Note: the PDK is modified. The flow below ran on IHP SG13G2 with a modified .lib file, in which the cells' delays, pin capacitances and power were randomly rescaled. The results are therefore not those of the original IHP SG13G2. The other PDK files (.lef, .gds, wire RC) are unchanged.

==> src/rtl/pb_cmd_pkg.sv <==
// Shared opcode, sequencer state and response-frame definitions for the
// peripheral-bus command path (parser, sequencer and sub-machines).
package pb_cmd_pkg;

    typedef enum logic [2:0] {
        PB_OP_WRITE4 = 3'd0,
        PB_OP_READ4  = 3'd1,
        PB_OP_ADC4   = 3'd2,
        PB_OP_ADC1   = 3'd3,
        PB_OP_TEST   = 3'd4
    } pb_opcode_e;

    typedef enum logic [2:0] {
        SEQ_IDLE      = 3'd0,
        SEQ_LAUNCH    = 3'd1,
        SEQ_WAIT_DONE = 3'd2,
        SEQ_LATCH     = 3'd3,
        SEQ_TX_HDR    = 3'd4,
        SEQ_TX_BODY   = 3'd5,
        SEQ_TX_ERR    = 3'd6
    } pb_seq_state_e;

    localparam int         PB_NUM_SUBS         = 5;
    localparam int         PB_MAX_RESP_BYTES   = 4;
    localparam logic [7:0] PB_ERR_BYTE_DEFAULT = 8'hEE;

    // Header byte leading every non-error response frame.
    typedef struct packed {
        logic [4:0] reserved;
        logic [2:0] opcode;
    } pb_resp_hdr_t;

    function automatic logic [7:0] pb_resp_header(input logic [2:0] opcode);
        pb_resp_hdr_t hdr;
        hdr.reserved = '0;
        hdr.opcode   = opcode;
        return hdr;
    endfunction

    function automatic logic pb_opcode_valid(input logic [2:0] opcode);
        return opcode <= PB_OP_TEST;
    endfunction

    function automatic logic [PB_NUM_SUBS-1:0] pb_onehot(input logic [2:0] opcode);
        logic [PB_NUM_SUBS-1:0] line;
        line = '0;
        case (opcode)
            PB_OP_WRITE4: line = 5'b00001;
            PB_OP_READ4:  line = 5'b00010;
            PB_OP_ADC4:   line = 5'b00100;
            PB_OP_ADC1:   line = 5'b01000;
            PB_OP_TEST:   line = 5'b10000;
            default:      line = '0;
        endcase
        return line;
    endfunction

    function automatic logic [2:0] pb_clamp_count(input logic [3:0] count);
        return (count > 4'd4) ? 3'd4 : count[2:0];
    endfunction

endpackage

==> src/rtl/pb_resp_serializer.sv <==
// Streams one response frame (header + up to four body bytes, or a lone
// error byte) over a valid/ready byte handshake with registered outputs.
module pb_resp_serializer
    import pb_cmd_pkg::*;
#(
    parameter logic [7:0] ERR_BYTE = PB_ERR_BYTE_DEFAULT
) (
    input  logic        clock,
    input  logic        reset,
    input  logic        start,
    input  logic        start_err,
    input  logic [7:0]  header,
    input  logic [31:0] bytes,
    input  logic [2:0]  count,
    input  logic        tx_ready,
    output logic        tx_valid,
    output logic [7:0]  tx_data,
    output logic        tx_fire,
    output logic        frame_done
);

    logic [1:0] idx;
    logic       last;
    logic [7:0] body_byte;

    assign tx_fire    = tx_valid && tx_ready;
    assign frame_done = tx_fire && last;

    always_comb begin
        body_byte = bytes[7:0];
        case (idx)
            2'd0: body_byte = bytes[7:0];
            2'd1: body_byte = bytes[15:8];
            2'd2: body_byte = bytes[23:16];
            2'd3: body_byte = bytes[31:24];
            default: body_byte = bytes[7:0];
        endcase
    end

    // 'last' marks that the byte currently on tx_data ends the frame.
    always_ff @(posedge clock or negedge reset) begin
        if (!reset) begin
            tx_valid <= 1'b0;
            tx_data  <= 8'h00;
            idx      <= 2'd0;
            last     <= 1'b0;
        end else if (start) begin
            tx_valid <= 1'b1;
            tx_data  <= header;
            idx      <= 2'd0;
            last     <= (count == 3'd0);
        end else if (start_err) begin
            tx_valid <= 1'b1;
            tx_data  <= ERR_BYTE;
            idx      <= 2'd0;
            last     <= 1'b1;
        end else if (tx_fire) begin
            if (last) begin
                tx_valid <= 1'b0;
            end else begin
                tx_data <= body_byte;
                idx     <= idx + 2'd1;
                last    <= (({1'b0, idx} + 3'd1) == count);
            end
        end
    end

endmodule

==> src/rtl/pb_command_sequencer.sv <==
// Single-command sequencer arbitrating the shared board bus between the
// peripheral sub-machines. Optional watchdog: define PB_CMD_TIMEOUT_EN.
module pb_command_sequencer
    import pb_cmd_pkg::*;
#(
    parameter int         CLOCK_FREQUENCY = 27000000,
    parameter int         TIMEOUT_US      = 1000,
    parameter logic [7:0] ERR_BYTE        = PB_ERR_BYTE_DEFAULT
) (
    input  logic                   clock,
    input  logic                   reset,
    input  logic                   cmd_valid,
    output logic                   cmd_ready,
    input  logic [2:0]             cmd_opcode,
    input  logic [31:0]            cmd_params,
    output logic [31:0]            param_data,
    output logic [PB_NUM_SUBS-1:0] sub_active,
    input  logic [PB_NUM_SUBS-1:0] sub_complete,
    input  logic [31:0]            resp_bytes,
    input  logic [3:0]             resp_count,
    output logic                   tx_valid,
    output logic [7:0]             tx_data,
    input  logic                   tx_ready,
    output logic                   busy,
    output logic                   timeout_err
);

    pb_seq_state_e state;
    logic [2:0]    opcode_q;
    logic [31:0]   resp_q;
    logic [2:0]    count_q;

    logic cmd_accept;
    logic complete_hit;
    logic timeout_hit;
    logic ser_start;
    logic ser_start_err;
    logic tx_fire;
    logic frame_done;

    assign cmd_accept   = (state == SEQ_IDLE) && cmd_valid && cmd_ready;
    // Only the completion line of the launched sub-machine matters.
    assign complete_hit = (state == SEQ_WAIT_DONE) && |(sub_complete & pb_onehot(opcode_q));
    assign ser_start     = (state == SEQ_LATCH);
    assign ser_start_err = (cmd_accept && !pb_opcode_valid(cmd_opcode)) || timeout_hit;

`ifdef PB_CMD_TIMEOUT_EN
    localparam int TIMEOUT_CYCLES = CLOCK_FREQUENCY / 1000000 * TIMEOUT_US;
    localparam int WD_W           = $clog2(TIMEOUT_CYCLES + 1);
    localparam logic [WD_W-1:0] WD_LAST = WD_W'(TIMEOUT_CYCLES - 1);

    logic [WD_W-1:0] wd_count;

    assign timeout_hit = (state == SEQ_WAIT_DONE) && !complete_hit && (wd_count == WD_LAST);

    always_ff @(posedge clock or negedge reset) begin
        if (!reset) begin
            wd_count <= '0;
        end else if (state == SEQ_LAUNCH) begin
            wd_count <= '0;
        end else if (state == SEQ_WAIT_DONE) begin
            wd_count <= wd_count + 1'b1;
        end
    end

    always_ff @(posedge clock or negedge reset) begin
        if (!reset) begin
            timeout_err <= 1'b0;
        end else if (cmd_accept) begin
            timeout_err <= 1'b0;
        end else if (timeout_hit) begin
            timeout_err <= 1'b1;
        end
    end
`else
    assign timeout_hit = 1'b0;
    assign timeout_err = 1'b0;
`endif

    always_ff @(posedge clock or negedge reset) begin
        if (!reset) begin
            state      <= SEQ_IDLE;
            opcode_q   <= 3'd0;
            param_data <= 32'h0;
            sub_active <= '0;
            resp_q     <= 32'h0;
            count_q    <= 3'd0;
            cmd_ready  <= 1'b0;
            busy       <= 1'b0;
        end else begin
            case (state)
                SEQ_IDLE: begin
                    cmd_ready <= 1'b1;
                    busy      <= 1'b0;
                    if (cmd_accept) begin
                        opcode_q   <= cmd_opcode;
                        param_data <= cmd_params;
                        cmd_ready  <= 1'b0;
                        busy       <= 1'b1;
                        state      <= pb_opcode_valid(cmd_opcode) ? SEQ_LAUNCH : SEQ_TX_ERR;
                    end
                end
                SEQ_LAUNCH: begin
                    sub_active <= pb_onehot(opcode_q);
                    state      <= SEQ_WAIT_DONE;
                end
                SEQ_WAIT_DONE: begin
                    if (complete_hit) begin
                        sub_active <= '0;
                        resp_q     <= resp_bytes;
                        count_q    <= pb_clamp_count(resp_count);
                        state      <= SEQ_LATCH;
                    end else if (timeout_hit) begin
                        sub_active <= '0;
                        state      <= SEQ_TX_ERR;
                    end
                end
                SEQ_LATCH: begin
                    state <= SEQ_TX_HDR;
                end
                SEQ_TX_HDR: begin
                    if (tx_fire) begin
                        if (count_q == 3'd0) begin
                            state     <= SEQ_IDLE;
                            busy      <= 1'b0;
                            cmd_ready <= 1'b1;
                        end else begin
                            state <= SEQ_TX_BODY;
                        end
                    end
                end
                SEQ_TX_BODY, SEQ_TX_ERR: begin
                    if (frame_done) begin
                        state     <= SEQ_IDLE;
                        busy      <= 1'b0;
                        cmd_ready <= 1'b1;
                    end
                end
                default: begin
                    state      <= SEQ_IDLE;
                    sub_active <= '0;
                    busy       <= 1'b0;
                    cmd_ready  <= 1'b0;
                end
            endcase
        end
    end

    pb_resp_serializer #(
        .ERR_BYTE(ERR_BYTE)
    ) u_serializer (
        .clock      (clock),
        .reset      (reset),
        .start      (ser_start),
        .start_err  (ser_start_err),
        .header     (pb_resp_header(opcode_q)),
        .bytes      (resp_q),
        .count      (count_q),
        .tx_ready   (tx_ready),
        .tx_valid   (tx_valid),
        .tx_data    (tx_data),
        .tx_fire    (tx_fire),
        .frame_done (frame_done)
    );

endmodule

==> config.mk <==
export PLATFORM = ihp-sg13g2
export DESIGN_NAME = pb_command_sequencer
export DESIGN_NICKNAME = d
export VERILOG_FILES = /design/src/rtl/pb_cmd_pkg.sv /design/src/rtl/pb_resp_serializer.sv /design/src/rtl/pb_command_sequencer.sv
export SDC_FILE = /design/constraint.sdc
export NUM_CORES = 1
export LEC_CHECK = 0
export BUFFER_PORTS_ARGS = -buffer_cell sg13g2_buf_2
export CAP_MARGIN = 20
export CELL_PAD_IN_SITES_DETAIL_PLACEMENT = 0
export CELL_PAD_IN_SITES_GLOBAL_PLACEMENT = 2
export CORE_ASPECT_RATIO = 1.25
export CORE_MARGIN = 20
export CORE_UTILIZATION = 37
export CTS_BUF_LIST = sg13g2_buf_4 sg13g2_buf_8
export DETAILED_ROUTE_END_ITERATION = 12
export GPL_ROUTABILITY_DRIVEN = 0
export HOLD_SLACK_MARGIN = 0.02
export LIB_FILES = /design/modified/sg13g2_stdcell_typ_1p20V_25C.lib
export PLACE_DENSITY_LB_ADDON = 0.12
export SYNTH_ARGS = -nofsm -noshare
export SYNTH_HDL_FRONTEND = slang
export SYNTH_SLANG_ARGS = --single-unit
==> constraint.sdc <==
create_clock -name clock -period 1.6 [get_ports clock]
set_input_delay 0.16 -clock clock [delete_from_list [all_inputs] [get_ports clock]]
set_output_delay 0.16 -clock clock [all_outputs]
set_load 0.005 [all_outputs]
==> ihp-sg13g2_excerpts/config.mk <==
# From ihp-sg13g2/config.mk (excerpt)
# The design's config.mk overrides what is set with ?=.
export DONT_USE_CELLS += \
sg13g2_lgcp_1 \
sg13g2_sighold \
sg13g2_slgcp_1 \
sg13g2_dfrbp_2
export MIN_ROUTING_LAYER    ?= Metal2
export MAX_ROUTING_LAYER    ?= Metal5
==> ihp-sg13g2_excerpts/tech.lef <==
# From ihp-sg13g2/lef/sg13g2_tech.lef (excerpt)
LAYER Metal1
  TYPE ROUTING ;
  DIRECTION HORIZONTAL ;
  PITCH 0.42 ;
  WIDTH 0.16 ;
END Metal1
LAYER Metal2
  TYPE ROUTING ;
  DIRECTION VERTICAL ;
  PITCH 0.48 ;
  WIDTH 0.20 ;
END Metal2
LAYER Metal3
  TYPE ROUTING ;
  DIRECTION HORIZONTAL ;
  PITCH 0.42 ;
  WIDTH 0.20 ;
END Metal3
LAYER Metal4
  TYPE ROUTING ;
  DIRECTION VERTICAL ;
  PITCH 0.48 ;
  WIDTH 0.20 ;
END Metal4
LAYER Metal5
  TYPE ROUTING ;
  DIRECTION HORIZONTAL ;
  PITCH 0.42 ;
  WIDTH 0.20 ;
END Metal5
# From ihp-sg13g2/lef/sg13g2_stdcell.lef (excerpt)
SITE CoreSite
  CLASS CORE ;
  SIZE 0.48 BY 3.78 ;
END CoreSite
==> ihp-sg13g2_excerpts/setRC.tcl <==
# From ihp-sg13g2/setRC.tcl (excerpt)
# kohm/um and pF/um, for estimates until the routed wires are extracted.
set_layer_rc -layer Metal2 -resistance 2.53519E-03 -capacitance 1.69121E-04
set_layer_rc -layer Metal3 -resistance 1.54329E-03 -capacitance 1.82832E-04
set_layer_rc -layer Metal4 -resistance 6.31424E-04 -capacitance 1.66454E-04
set_layer_rc -layer Metal5 -resistance 6.84051E-04 -capacitance 8.57431E-05
set_wire_rc -signal -resistance 2.07259E-03 -capacitance 1.73072E-04
set_wire_rc -clock -resistance 2.48603E-03 -capacitance 1.44812E-04
==> ihp-sg13g2_excerpts/modified/cells.lib <==
/* modified .lib: these are not the original PDK's values */
/* Excerpt of the modified library that the flow read. It holds, for a selection of cell families,
   the type with the most instances after synthesis of run 1. Some cells of the worst setup path
   after layout of run 1 are included. Some of that path's arcs have their delay table, with only
   the index points near the path's slews and loads. Where several tables fit an arc's edges, the
   slowest sets its delay; tables that set no delay on this path are left out. The other tables are
   samples, cut to their first index points. Everything else is left out. */
/* /design/modified/sg13g2_stdcell_typ_1p20V_25C.lib (modified) */
library (sg13g2_stdcell_typ_1p20V_25C) {
  delay_model : table_lookup;
  capacitive_load_unit (1,pf);
  leakage_power_unit : "1pW";
  time_unit : "1ns";
  voltage_unit : "1V";
  nom_voltage : 1.2;
  power_lut_template (POWER_7x7ds1) {
    variable_1 : input_transition_time;
    variable_2 : total_output_net_capacitance;
  }
  lu_table_template (TIMING_DELAY_7x7ds1) {
    variable_1 : input_net_transition;
    variable_2 : total_output_net_capacitance;
  }
  power_lut_template (passive_POWER_7x1ds1) {
    variable_1 : input_transition_time;
  }
  cell (sg13g2_a22oi_1) {
    area : 10.8486;
    cell_leakage_power : 216.629;
    pin (Y) {
      direction : "output";
      function : "!((A1*A2)+(B1*B2))";
      timing () {
        related_pin : "A1";
        timing_sense : negative_unate;
        timing_type : combinational;
        cell_rise (TIMING_DELAY_7x7ds1) {
          index_1 ("0.0186, 0.0966, 0.174");
          index_2 ("0.001, 0.0234");
          values ( \
            "0.0632681, 0.217093", \
            "0.0959728, 0.256062", \
            "0.115421, 0.288497" \
          );
        }
      }
    }
    pin (A1) {
      direction : "input";
      capacitance : 0.00366226;
    }
    pin (A2) {
      direction : "input";
      capacitance : 0.00365291;
    }
    pin (B1) {
      direction : "input";
      capacitance : 0.00358469;
    }
    pin (B2) {
      direction : "input";
      capacitance : 0.00355816;
    }
  }
  cell (sg13g2_and2_1) {
    area : 9.072;
    cell_leakage_power : 173.389;
    pin (X) {
      direction : "output";
      function : "(A*B)";
      timing () {
        related_pin : "A";
        timing_sense : positive_unate;
        timing_type : combinational;
        cell_rise (TIMING_DELAY_7x7ds1) {
          index_1 ("0.0186, 0.0966");
          index_2 ("0.001, 0.0234");
          values ( \
            "0.0563529, 0.11482", \
            "0.0837141, 0.143008" \
          );
        }
      }
    }
    pin (A) {
      direction : "input";
      capacitance : 0.00310192;
    }
    pin (B) {
      direction : "input";
      capacitance : 0.00309407;
    }
  }
  cell (sg13g2_buf_1) {
    area : 7.2576;
    pin (X) {
      direction : "output";
      function : "A";
      timing () {
        related_pin : "A";
        timing_sense : positive_unate;
        timing_type : combinational;
        cell_rise (TIMING_DELAY_7x7ds1) {
          index_1 ("0.0186, 0.0966, 0.174, 0.3294");
          index_2 ("0.001, 0.0234, 0.039, 0.0648");
          values ( \
            "0.0586471, 0.136072, 0.187491, 0.272366", \
            "0.0979097, 0.176089, 0.227592, 0.312334", \
            "0.12247, 0.201519, 0.252925, 0.337809", \
            "0.156831, 0.239191, 0.290499, 0.375" \
          );
        }
      }
    }
    pin (A) {
      direction : "input";
      capacitance : 0.00296504;
    }
  }
  cell (sg13g2_buf_2) {
    area : 9.072;
    cell_leakage_power : 297.734;
    pin (X) {
      direction : "output";
      function : "A";
    }
    pin (A) {
      direction : "input";
      capacitance : 0.00343123;
    }
  }
  cell (sg13g2_dfrbpq_1) {
    area : 48.9888;
    cell_leakage_power : 622.83;
    pin (Q) {
      direction : "output";
      function : "IQ";
      timing () {
        related_pin : "CLK";
        timing_sense : non_unate;
        timing_type : rising_edge;
        cell_rise (TIMING_DELAY_7x7ds1) {
          index_1 ("0.0186, 0.0966, 0.174");
          index_2 ("0.001, 0.0234");
          values ( \
            "0.193827, 0.274729", \
            "0.240415, 0.32203", \
            "0.272244, 0.35371" \
          );
        }
      }
    }
    pin (CLK) {
      direction : "input";
      capacitance : 0.0026035;
      internal_power () {
        rise_power (passive_POWER_7x1ds1) {
          index_1 ("0.0186, 0.0966");
          values ( \
            "0.00607574, 0.00586328" \
          );
        }
      }
    }
    pin (D) {
      direction : "input";
      capacitance : 0.00133444;
    }
    pin (RESET_B) {
      direction : "input";
      capacitance : 0.00478146;
    }
    ff (IQ,IQN) {
      clear : "RESET_B'";
      clocked_on : "CLK";
      next_state : "D";
    }
  }
  cell (sg13g2_inv_1) {
    area : 5.4432;
    cell_leakage_power : 81.9042;
    pin (Y) {
      direction : "output";
      function : "!(A)";
      timing () {
        related_pin : "A";
        timing_sense : negative_unate;
        timing_type : combinational;
        cell_rise (TIMING_DELAY_7x7ds1) {
          index_1 ("0.0186, 0.0966");
          index_2 ("0.001, 0.0234, 0.039");
          values ( \
            "0.0197421, 0.081501, 0.123012", \
            "0.0382401, 0.122284, 0.165448" \
          );
        }
      }
    }
    pin (A) {
      direction : "input";
      capacitance : 0.00318287;
    }
  }
  cell (sg13g2_mux2_1) {
    area : 18.144;
    cell_leakage_power : 559.19;
    pin (X) {
      direction : "output";
      function : "(!S*A0)+(S*A1)";
      timing () {
        related_pin : "A0";
        timing_sense : positive_unate;
        timing_type : combinational;
        cell_rise (TIMING_DELAY_7x7ds1) {
          index_1 ("0.0186, 0.0966");
          index_2 ("0.001, 0.0234, 0.039");
          values ( \
            "0.0723191, 0.136964, 0.177597", \
            "0.104828, 0.169777, 0.210499" \
          );
        }
      }
      internal_power () {
        related_pin : "S";
        rise_power (POWER_7x7ds1) {
          index_1 ("0.0186, 0.0966, 0.174");
          index_2 ("0.001, 0.0234");
          values ( \
            "0.0084414, 0.00879535", \
            "0.00835645, 0.00869246", \
            "0.00832743, 0.0085976" \
          );
        }
      }
    }
    pin (A0) {
      direction : "input";
      capacitance : 0.00372594;
    }
    pin (A1) {
      direction : "input";
      capacitance : 0.00386538;
    }
    pin (S) {
      direction : "input";
      capacitance : 0.00676742;
    }
  }
  cell (sg13g2_nand2_1) {
    area : 7.2576;
    cell_leakage_power : 121.056;
    pin (Y) {
      direction : "output";
      function : "!(A*B)";
    }
    pin (A) {
      direction : "input";
      capacitance : 0.00279935;
    }
    pin (B) {
      direction : "input";
      capacitance : 0.00288878;
    }
  }
  cell (sg13g2_nand2b_1) {
    area : 9.072;
    pin (Y) {
      direction : "output";
      function : "!(!A_N*B)";
      timing () {
        related_pin : "A_N";
        timing_sense : positive_unate;
        timing_type : combinational;
        cell_fall (TIMING_DELAY_7x7ds1) {
          index_1 ("0.0966, 0.174");
          index_2 ("0.001, 0.0234");
          values ( \
            "0.0948581, 0.191487", \
            "0.11484, 0.211766" \
          );
        }
      }
      timing () {
        related_pin : "B";
        timing_sense : negative_unate;
        timing_type : combinational;
        cell_fall (TIMING_DELAY_7x7ds1) {
          index_1 ("0.174, 0.3294");
          index_2 ("0.001, 0.0234");
          values ( \
            "0.0754259, 0.198831", \
            "0.0940075, 0.24977" \
          );
        }
      }
    }
    pin (A_N) {
      direction : "input";
      capacitance : 0.00217491;
    }
    pin (B) {
      direction : "input";
      capacitance : 0.00293461;
    }
  }
  cell (sg13g2_nand4_1) {
    area : 10.8864;
    pin (Y) {
      direction : "output";
      function : "!(A*B*C*D)";
      timing () {
        related_pin : "D";
        timing_sense : negative_unate;
        timing_type : combinational;
        cell_fall (TIMING_DELAY_7x7ds1) {
          index_1 ("0.0186, 0.0966");
          index_2 ("0.001, 0.0234, 0.039");
          values ( \
            "0.0829563, 0.26089, 0.383439", \
            "0.108794, 0.289985, 0.412895" \
          );
        }
      }
    }
    pin (A) {
      direction : "input";
      capacitance : 0.0027849;
    }
    pin (B) {
      direction : "input";
      capacitance : 0.00292003;
    }
    pin (C) {
      direction : "input";
      capacitance : 0.0029382;
    }
    pin (D) {
      direction : "input";
      capacitance : 0.00290936;
    }
  }
  cell (sg13g2_nor2_1) {
    area : 7.2576;
    cell_leakage_power : 216.43;
    pin (Y) {
      direction : "output";
      function : "!(A+B)";
      timing () {
        related_pin : "A";
        timing_sense : negative_unate;
        timing_type : combinational;
        cell_rise (TIMING_DELAY_7x7ds1) {
          index_1 ("0.0186, 0.0966, 0.174");
          index_2 ("0.001, 0.0234, 0.039");
          values ( \
            "0.0352362, 0.14525, 0.220665", \
            "0.0551129, 0.171394, 0.247062", \
            "0.0659131, 0.194205, 0.270838" \
          );
        }
      }
    }
    pin (A) {
      direction : "input";
      capacitance : 0.0031319;
    }
    pin (B) {
      direction : "input";
      capacitance : 0.00300663;
    }
  }
  cell (sg13g2_o21ai_1) {
    area : 9.072;
    cell_leakage_power : 255.813;
    pin (Y) {
      direction : "output";
      function : "!((A1+A2)*B1)";
      timing () {
        related_pin : "B1";
        timing_sense : negative_unate;
        timing_type : combinational;
        when : "(!A1 * A2)";
        cell_rise (TIMING_DELAY_7x7ds1) {
          index_1 ("0.0186, 0.0966, 0.174, 0.3294");
          index_2 ("0.001, 0.0234");
          values ( \
            "0.0230659, 0.0913994", \
            "0.043993, 0.129585", \
            "0.0550108, 0.161436", \
            "0.0706262, 0.212587" \
          );
        }
      }
      internal_power () {
        related_pin : "B1";
        rise_power (POWER_7x7ds1) {
          index_1 ("0.0186, 0.0966");
          index_2 ("0.001, 0.0234, 0.039");
          values ( \
            "0.00117378, 0.00152972, 0.00152444", \
            "0.00106748, 0.00136613, 0.00139314" \
          );
        }
      }
    }
    pin (A1) {
      direction : "input";
      capacitance : 0.00397843;
    }
    pin (A2) {
      direction : "input";
      capacitance : 0.00394191;
    }
    pin (B1) {
      direction : "input";
      capacitance : 0.00378736;
    }
  }
  cell (sg13g2_or2_1) {
    area : 9.072;
    cell_leakage_power : 158.555;
    pin (X) {
      direction : "output";
      function : "(A+B)";
      timing () {
        related_pin : "A";
        timing_sense : positive_unate;
        timing_type : combinational;
        cell_rise (TIMING_DELAY_7x7ds1) {
          index_1 ("0.0186, 0.0966");
          index_2 ("0.001, 0.0234, 0.039");
          values ( \
            "0.057494, 0.124788, 0.169089", \
            "0.095401, 0.163229, 0.207584" \
          );
        }
      }
    }
    pin (A) {
      direction : "input";
      capacitance : 0.00293781;
    }
    pin (B) {
      direction : "input";
      capacitance : 0.00273357;
    }
  }
  cell (sg13g2_tielo) {
    area : 7.2576;
    cell_leakage_power : 111.068;
    pin (L_LO) {
      direction : "output";
      function : "0";
    }
  }
  cell (sg13g2_xnor2_1) {
    area : 14.5152;
    cell_leakage_power : 270.726;
    pin (Y) {
      direction : "output";
      function : "!(A^B)";
      timing () {
        related_pin : "A";
        timing_sense : non_unate;
        timing_type : combinational;
        cell_rise (TIMING_DELAY_7x7ds1) {
          index_1 ("0.0186, 0.0966, 0.174");
          index_2 ("0.001, 0.0234, 0.039");
          values ( \
            "0.0484125, 0.165909, 0.245949", \
            "0.0729246, 0.194539, 0.274902", \
            "0.088152, 0.219267, 0.300324" \
          );
        }
      }
    }
    pin (A) {
      direction : "input";
      capacitance : 0.00522826;
    }
    pin (B) {
      direction : "input";
      capacitance : 0.00473213;
    }
  }
}
The following results are with the modified .lib, not the original.
[The excerpt's cells in the synthesized netlist of run 1]
Instances and area
  dfrbpq_1: number 92, area 4507.0 µm²
  mux2_1: number 64, area 1161.2 µm²
  o21ai_1: number 23, area 208.7 µm²
  nor2_1: number 23, area 166.9 µm²
  nand2_1: number 17, area 123.4 µm²
  inv_1: number 9, area 49.0 µm²
  nand2b_1: number 8, area 72.6 µm²
  a22oi_1: number 7, area 75.9 µm²
  buf_2: number 6, area 54.4 µm²
  buf_1: number 4, area 29.0 µm²
  and2_1: number 3, area 27.2 µm²
  or2_1: number 3, area 27.2 µm²
  xnor2_1: number 2, area 29.0 µm²
  nand4_1: number 1, area 10.9 µm²
  tielo: number 1, area 7.3 µm²
  other types (14): number 57, area 972.5 µm²
  all cells: number 320, area 7522.2 µm²

[Cell delays on the worst setup path of the routed design of run 1]
Extracted parasitics: loads include the wires, and delays are computed at the effective capacitance, not at the whole load.
Launch
  path kind: flip-flop to flip-flop
  launch clock arrival: 0.3047 ns
Arcs
  dfrbpq_1: timing arc CLK -> Q, transitions rise -> rise, wire delay to the input 0.0000 ns, input slew 0.0375 ns, load 0.0079 pF, arc delay 0.2300 ns, arrival at the output 0.5347 ns
  buf_1: timing arc A -> X, transitions rise -> rise, wire delay to the input 0.0001 ns, input slew 0.0522 ns, load 0.0304 pF, arc delay 0.1761 ns, arrival at the output 0.7109 ns
  buf_1: timing arc A -> X, transitions rise -> rise, wire delay to the input 0.0002 ns, input slew 0.1527 ns, load 0.0385 pF, arc delay 0.2441 ns, arrival at the output 0.9552 ns
  nand2b_1: timing arc B -> Y, transitions rise -> fall, wire delay to the input 0.0003 ns, input slew 0.1916 ns, load 0.0206 pF, arc delay 0.1886 ns, arrival at the output 1.1441 ns
  nand2b_1: timing arc A_N -> Y, transitions fall -> fall, wire delay to the input 0.0002 ns, input slew 0.1509 ns, load 0.0055 pF, arc delay 0.1284 ns, arrival at the output 1.2727 ns
  o21ai_1: timing arc B1 -> Y, transitions fall -> rise, wire delay to the input 0.0000 ns, input slew 0.0532 ns, load 0.0050 pF, arc delay 0.0458 ns, arrival at the output 1.3185 ns
  nand4_1: timing arc D -> Y, transitions rise -> fall, wire delay to the input 0.0000 ns, input slew 0.0761 ns, load 0.0052 pF, arc delay 0.1356 ns, arrival at the output 1.4542 ns
  o21ai_1: timing arc B1 -> Y, transitions fall -> rise, wire delay to the input 0.0000 ns, input slew 0.1242 ns, load 0.0038 pF, arc delay 0.0596 ns, arrival at the output 1.5138 ns
At the end point
  arrival time: 1.5139 ns
  required time: 1.7433 ns
  path slack: 0.2294 ns

The following results are with the modified .lib, not the original.
==> results_dict.tcl, run 1 <==
set metrics [dict create \
    area_growth_pct 24.92 \
    whs_endpoint "count_q[1]" \
    worstMarginPinSlew_ns 0.2918 \
    leakage_uw 1.321 \
    fmax_ghz 0.7296 \
    fp-row-count 41 \
    finalWorstSetupSlack_ns 0.2294 \
    internal-power_uw 4497 \
    yosys.area.top_type "dfrbpq_1" \
    cts.sinks 92 \
    synth_xor_xnor_area_share 0.005789 \
    tap_cells 0 \
    start_util 0.3816 \
    final_hold_viol_count 0 \
    required_ns 1.74 \
    ys_seq_elements 92 \
    p_clk_frac 0.183 \
    violations "max-fanout violations" \
    vdd_drop_max_mv 18.16 \
    period_share 0.8566 \
    drive_above_1_share 0.3452 \
    fin_cells 504 \
    synth_compound_area_frac 0.05158 \
    reg2reg_depth 7 \
    die_w_um 167.5 \
    path_clk_slew_ns 0.04 \
    whs_ns 0.04369 \
    timing.rr.end "state[0]" \
    firstDrtPassIters 4 \
    netlist_instances 320 \
    hp-start "resp_count[1]" \
    synth_common_cells "dfrbpq_1 (92), mux2_1 (64), nor2_1 (23), o21ai_1 (23), nand2_1 (17)" \
    synth-simple-area-share 0.08780 \
    synthMuxAreaShare 0.2214 \
    ys_seq_area_frac 0.5992 \
    synth_top_area_frac 0.5992 \
    yosysMostFrequentCell "dfrbpq_1" \
    grt_pass1_vias 3289 \
    path_class "reg2reg" \
    vias_per_cell 5.688 \
    fin_setup_tns_ns 0 \
    clk_latency_ns 0.31 \
    ys_types 29 \
    syn_nets 400 \
    critical_path.cell_chain "buf_1 -> buf_1 -> nand2b_1 -> nand2b_1 -> o21ai_1 -> nand4_1 -> o21ai_1" \
    start_kind "flip-flop" \
    cts_root_buf "buf_8" \
    pwr-share-seq 0.461 \
    finalWirelength_um 15860 \
    io_buffers 127 \
    drt_iter0_markers 91 \
    grt_overflow 0 \
    drv_cap 0 \
    multi_input_area_um2 2758 \
    dp_hpwl_um 12870 \
    rsz0062_at_grt "no" \
    regToRegStartpoint "state[2]" \
    drcViolationCount 0 \
    critPathMaxStageDelay_ns 0.24 \
    coreArea_um2 19710 \
    synth_comb_area_leader "multiplexers" \
    synthTopCellsByArea "dfrbpq_1 (60%), mux2_1 (15%), mux4_1 (4.1%)" \
    syn_area_per_cell_um2 23.51 \
    nFillCells 1139 \
    status "finished with violations" \
    antennaDiodeCount 0 \
    fin_nets 582 \
    fanout_violations 1 \
    slowest_stage "buf_1" \
    grt_max_degree 17 \
    die_area_um2 33410 \
    setup_viol 0 \
    maxSlewViolCount 0 \
    switching_share 0.3225 \
    synth_ff_type "dfrbpq_1" \
    hold_path_depth 3 \
    preCtsSetupSlack_ns 0.04518 \
    grt_pass1_wl_um 23780 \
    synth_area_um2 7523 \
    dp_cells 481 \
    cts_resized 0 \
    final-seq-area_um2 4507 \
    wl_per_cell_um 31.48 \
    p_comb_frac 0.356 \
    antenna_left 0 \
    htreeDepth 4 \
    arrival_ns 1.51 \
    reg2reg_setup_slack_ns 0.23 \
    finClkSkew_ns 0.004751 \
    power_switching_uw 2141 \
    worstHoldPathType "in2reg" \
    end_kind "flip-flop" \
    io_pins 129 \
    path_max_fanout 8 \
    die_h_um 199.4 \
    clockBufferDepth 2 \
    powerDensity_nw_per_um2 706.5 \
    slew_headroom 0.8836 \
    fin_crit_ns 1.371 \
    track_usage 0.06623 \
    tritoncts "done" \
    yosysWarnings 1 \
    routed-via-count 2867 \
    numCtsBuffers 17 \
    antenna_found_initial 0 \
]
[critical path, delay by kind of cell, from the launching register on]
kind	cells	cell delay [ns]
flops	1	0.23
buf+inv	2	0.42
compound gates	2	0.11
simple gates	3	0.46
[how the worst max path moves through the flow]
stage                 from       endpoint
2_1_floorplan  opcode_q[1]  sub_active[0]
6_report          state[2]       state[0]
3_5_place_dp   opcode_q[1]     resp_q[17]
4_1_cts        opcode_q[1]     resp_q[17]
5_1_grt           state[2]       state[0]
3_3_place_gp   opcode_q[1]      resp_q[9]
[metrics by stage]
stage / area (um2) / utilization / power, uW
4_1_cts: 9357 / 0.4746 / 6737
3_3_place_gp: 8927 / 0.4528 / 5453
3_5_place_dp: 8934 / 0.4532 / 5489
5_1_grt: 9397 / 0.4767 / 7130
2_1_floorplan: 7523 / - / 4492
6_report: 9397 / 0.4767 / 6639
[layout by cell type (no fill, tap or decap), types with 2 or more instances in the layout]
master,instances
nor4_1,2
buf_8,22
xnor2_1,2
or2_1,3
nor3_1,2
a22oi_1,7
nand2b_1,8
buf_4,3
buf_2,137
mux4_1,8
nand3_1,11
dfrbpq_1,92
a21o_1,2
and2_1,3
mux2_1,64
a21oi_1,7
inv_1,13
nand2_1,17
buf_1,32
nor2_1,23
mux2_2,10
nand3b_1,3
nor2b_1,3
o21ai_1,23
[kinds of logic after synthesis]
group	count (synthesis)
buf+inv	24
other cells	1
flops	92
compound gates	40
simple gates	78
xor+xnor	3
mux	82
[power by group through the flow]
stage	Clock (uW)	Sequential, uW	Combinational [uW]
floorplan	0	2970	1520
detailed placement	0	3100	2390
global placement	0	3080	2370
global route	1330	3180	2620
CTS	1250	3090	2390
finish	1210	3060	2360
[final cells by class]
class | instances | area share
flip-flops and latches | 92 | 0.4796
multi-input cells | 203 | 0.2935
repair buffers | 178 | 0.1759
clock buffers | 17 | 0.04267
inverters | 9 | 0.005213
clock inverters | 4 | 0.002317
tie cells | 1 | 0.0007723
[routing by layer]
layer   global-route usage  up-vias  wire (um)
Metal1                   -     1582          -
Metal2              0.1623     1277       8550
Metal3              0.1091        8       7257
Metal4                   0        0         56
Metal5                   0        -          0
[state kept, by name (all words and copies together), names as in the netlist]
register and count:
resp_q 32, u_serializer.last 1, state 3, busy 1, param_data 32, count_q 3, u_serializer.tx_data 8, cmd_ready 1
opcode_q 3, u_serializer.idx 2, u_serializer.tx_valid 1, sub_active 5
[what timing repair did]
item,in CTS,in global routing
endpoints found under the setup margin,0,34
setup buffers,0,1
hold endpoints to repair,0,1
hold buffers,0,1
(Power assumes the default switching activity.)
==> run 2: changes to the inputs <==
- CORE_ASPECT_RATIO: 1.25 -> default
The following results are with the modified .lib, not the original.
==> run 2 against run 1 <==
The run still ends with max-fanout violations unresolved. Cell area down 0.95%. Cell count is 1.4% lower. Wire length decreased by 4.3%. Flip-flop and latch count did not move. Via count decreased by 2.0%.
==> results_dict.tcl, run 2 (synthesized netlist as in run 1, its figures left out) <==
set metrics [dict create \
    period_share 0.8790 \
    fin_nets 575 \
    cts.sinks 92 \
    start_kind "flip-flop" \
    io_buffers 127 \
    drt_iter0_markers 83 \
    crit_path_end "resp_q[5]" \
    internal-power_uw 4464 \
    reg2reg_setup_slack_ns 0.19 \
    cts_setup_buffers 0 \
    grt_max_degree 17 \
    die_h_um 182.6 \
    firstDrtPassIters 4 \
    whs_ns 0.04151 \
    arrival_ns 1.57 \
    rsz0062_at_grt "no" \
    clockBufferDepth 2 \
    clk_latency_ns 0.30 \
    drive_above_1_share 0.3441 \
    required_ns 1.76 \
    die_w_um 182.6 \
    numCtsBuffers 17 \
    vdd_drop_max_mv 13.12 \
    tritoncts "done" \
    fmax_ghz 0.7110 \
    finalWorstSetupSlack_ns 0.1936 \
    preCtsSetupSlack_ns 0.05788 \
    grt_pass1_vias 3266 \
    slew_headroom 0.8715 \
    largest_registers "param_data (32), resp_q (32), u_serializer.tx_data (8)" \
    dp_hpwl_um 12350 \
    p_comb_frac 0.349 \
    die_area_um2 33340 \
    path_clk_slew_ns 0.04 \
    routed-via-count 2809 \
    path_max_fanout 7 \
    leakage_uw 1.342 \
    pwr-share-seq 0.465 \
    coreArea_um2 19870 \
    cts_root_buf "buf_8" \
    power_switching_uw 2083 \
    final-seq-area_um2 4507 \
    fin_crit_ns 1.406 \
    fin_setup_tns_ns 0 \
    timing.rr.end "resp_q[5]" \
    layout_common_cells "buf_2 (135), dfrbpq_1 (92), mux2_1 (64), buf_1 (29)" \
    powerDensity_nw_per_um2 703.6 \
    setup_viol 0 \
    maxSlewViolCount 0 \
    antenna_left 0 \
    finalWirelength_um 15180 \
    reg2reg_depth 6 \
    track_usage 0.06226 \
    antenna_found_initial 0 \
    fp-row-count 37 \
    switching_share 0.3181 \
    layout_commonest_cell "buf_2" \
    io_pins 129 \
    crit_start "opcode_q[1]" \
    hold_buffers 0 \
    regToRegStartpoint "opcode_q[1]" \
    status "finished with violations" \
    htreeDepth 4 \
    fin_util 0.4684 \
    vias_per_cell 5.652 \
    worstHoldPathType "in2reg" \
    multi_input_area_um2 2758 \
    path_class "reg2reg" \
    end_kind "flip-flop" \
    p_clk_frac 0.186 \
    violations "max-fanout violations" \
    drcViolationCount 0 \
    antennaDiodeCount 0 \
    start_util 0.3786 \
    wl_per_cell_um 30.54 \
    final_hold_viol_count 0 \
    cts_resized 0 \
    fanout_violations 1 \
    tap_cells 0 \
    grt_overflow 0 \
    nFillCells 1169 \
    drv_cap 0 \
    finClkSkew_ns 0.005300 \
    worstMarginPinSlew_ns 0.3221 \
    hp-start "resp_count[1]" \
    area_growth_pct 23.73 \
    grt_pass1_wl_um 22620 \
]
## run 2: cell count changes in the layout (fill, tap and decap cells not counted)
cell           previous run  this run
buf_1                    32        29
buf_2                   137       135
buf_8                    22        20
buf_4                     3         4
dlygate4sd3_1             1         0
## run 2: layer usage
metal   track usage  wire length (um)  vias to the layer above  part of all wire
Metal3       0.1039              6970                       10              0.46
Metal2       0.1503              8183                     1231              0.54
Metal5            0                 0                        -                 0
Metal1            -                 -                     1568                 -
Metal4            0                26                        0            0.0017
## run 2: final cells by class
| cell class | instances | area share |
|---|---|---|
| flip-flops and latches | 92 | 0.4842 |
| clock inverters | 4 | 0.002339 |
| multi-input cells | 203 | 0.2963 |
| clock buffers | 17 | 0.04308 |
| tie cells | 1 | 0.0007797 |
| repair buffers | 171 | 0.1680 |
| inverters | 9 | 0.005263 |
## run 2: how the worst min path moves through the flow
| stage | end | slack (ns) | cells after the start |
|---|---|---|---|
| 5_1_grt | count_q[1] | 0.02 | 3 |
| 6_report | count_q[1] | 0.04 | 3 |
| 2_1_floorplan | count_q[0] | 0.27 | 2 |
| 4_1_cts | count_q[1] | 0.03 | 3 |
| 3_3_place_gp | u_serializer.tx_data[1] | 0.33 | 2 |
| 3_5_place_dp | u_serializer.tx_data[2] | 0.34 | 2 |
## run 2: critical path, cell delays in order, from the launching register on
cell,delay [ns]
dfrbpq_1,0.31
mux2_1,0.19
a22oi_1,0.17
a21oi_2,0.14
buf_8,0.14
buf_2,0.17
mux2_2,0.15
## run 2: power by group through the flow
stage	Clock, uW	Sequential, uW	Combinational (uW)
finish	1220	3050	2280
global placement	0	3080	2300
detailed placement	0	3090	2320
global route	1340	3160	2530
floorplan	0	2970	1520
CTS	1260	3080	2320
## run 2: per-stage QoR
stage / instances / power (uW) / instance area [um2]
2_1_floorplan: 320 / 4492 / 7523
4_1_cts: 496 / 6654 / 9284
3_5_place_dp: 475 / 5407 / 8862
6_report: 497 / 6549 / 9308
3_3_place_gp: 475 / 5383 / 8862
5_1_grt: 497 / 7038 / 9308
==> run 3: changes to the inputs <==
- CORE_ASPECT_RATIO: default -> 0.7
The following results are with the modified .lib, not the original.
==> run 3 against run 2 <==
Global-route usage is 0.10 points higher. Cell count grew 2.4%. Worst setup slack got worse by 0.10 ns. Largest cell class unchanged. Critical endpoint is now resp_q[4]. Clock power about the same. Sequential share of layout area decreased by 0.99 points. Via count rose by 3.6%. The flow still finishes with violations (max-fanout violations).
==> results_dict.tcl, run 3 (synthesized netlist as in run 1, its figures left out) <==
set metrics [dict create \
    start_util 0.3904 \
    finalWirelength_um 15710 \
    vdd_drop_max_mv 15.82 \
    antenna_left 0 \
    cts_resized 0 \
    preCtsSetupSlack_ns 0.09122 \
    rsz0062_at_grt "no" \
    fp-row-count 30 \
    firstDrtPassIters 4 \
    final_hold_viol_count 0 \
    io_buffers 127 \
    power_switching_uw 2115 \
    required_ns 1.76 \
    fin_cells 509 \
    internal-power_uw 4469 \
    largest_registers "param_data (32), resp_q (32), u_serializer.tx_data (8)" \
    maxSlewViolCount 0 \
    cts.sinks 92 \
    dp_hpwl_um 12600 \
    drive_above_1_share 0.3261 \
    finClkSkew_ns 0.008613 \
    status "finished with violations" \
    numCtsBuffers 17 \
    fin_crit_ns 1.509 \
    tap_cells 0 \
    drt_iter0_markers 87 \
    period_share 0.9431 \
    grt_pass1_wl_um 23620 \
    worstMarginPinSlew_ns 0.3089 \
    clk_latency_ns 0.31 \
    leakage_uw 1.261 \
    vias_per_cell 5.717 \
    path_max_fanout 8 \
    switching_share 0.3211 \
    powerDensity_nw_per_um2 693.0 \
    path_clk_slew_ns 0.04 \
    track_usage 0.06327 \
    fmax_ghz 0.6627 \
    p_comb_frac 0.344 \
    finalWorstSetupSlack_ns 0.09096 \
    violations "max-fanout violations" \
    start_kind "flip-flop" \
    tritoncts "done" \
    wl_per_cell_um 30.87 \
    routed-via-count 2910 \
    grt_overflow 0 \
    grt_max_degree 17 \
    path_class "reg2reg" \
    end_kind "flip-flop" \
    grt_pass1_vias 3299 \
    clockBufferDepth 2 \
    p_clk_frac 0.186 \
    hold_buffers 0 \
    arrival_ns 1.67 \
    slew_headroom 0.8768 \
    io_pins 129 \
    layout_common_cells "buf_2 (132), dfrbpq_1 (92), mux2_1 (64), buf_1 (33)" \
    power.total_uw 6585 \
    fin_setup_tns_ns 0 \
    drcViolationCount 0 \
    area_growth_pct 26.31 \
    nFillCells 1092 \
    antennaDiodeCount 0 \
    antenna_found_initial 0 \
    layout_commonest_cell "buf_2" \
    cts_root_buf "buf_8" \
    fin_nets 587 \
    die_w_um 210.4 \
    cts_setup_buffers 0 \
    pwr-share-seq 0.471 \
    dp_cells 475 \
    drv_cap 0 \
    fanout_violations 1 \
    die_h_um 159.3 \
    coreArea_um2 19270 \
    setup_viol 0 \
    worstHoldPathType "in2reg" \
    die_area_um2 33520 \
    htreeDepth 4 \
]
## run 3: cell types whose count changed in the layout (fill, tap and decap cells not counted), sizes merged
cell and delta:
dlygate4sd3 +13, buf -1
## run 3: final cells by class
cell class,count,area [um2],area share
clock buffer,17,401.0,0.04220
sequential,92,4507,0.4743
timing repair buffer,183,1758,0.1850
inverter,9,48.99,0.005156
multi-input combinational,203,2758,0.2902
clock inverter,4,21.77,0.002291
tie,1,7.258,0.0007638
## run 3: through the flow
stage | area (um2) | hold WS (ns) | util
floorplan | 7523 | 0.2650 | -
global placement | 8867 | 0.3420 | 0.4602
detailed placement | 8867 | 0.3385 | 0.4602
CTS | 9290 | 0.03288 | 0.4821
global route | 9502 | 0.02067 | 0.4931
finish | 9502 | 0.05754 | 0.4931
## run 3: critical path: stages, from the launching register on
cell	delay [ns]
dfrbpq_1	0.34
mux2_1	0.19
a22oi_1	0.17
a21oi_2	0.15
buf_8	0.14
buf_1	0.21
mux2_2	0.18
## run 3: layer usage
metal | track usage | routed length (um) | up-vias
Metal1 | - | - | 1593
Metal2 | 0.1424 | 7955 | 1300
Metal4 | 0 | 114 | 0
Metal5 | 0 | 0 | -
Metal3 | 0.1135 | 7645 | 17
## run 3: power by group through the flow
stage / combinational [uW] / clock [uW] / sequential [uW]
after floorplan: 1520 / 0 / 2970
after global placement: 2280 / 0 / 3130
after detailed placement: 2290 / 0 / 3130
after CTS: 2300 / 1250 / 3120
after global routing: 2520 / 1330 / 3210
final: 2260 / 1220 / 3100
## run 3: final timing paths
path | from | endpoint | slack (ns) | cells past startpoint
setup / recovery | opcode_q[1] | resp_q[4] | 0.09 | 6
hold / removal | cmd_params[11] | param_data[11] | 0.06 | 2
setup reg to reg | opcode_q[1] | resp_q[4] | 0.09 | 6
hold reg to reg | sub_active[2] | sub_active[2] | 0.35 | 2
max in group asynchronous | reset | resp_q[29] | 0.89 | 3
min in group asynchronous | reset | param_data[3] | 0.16 | 1
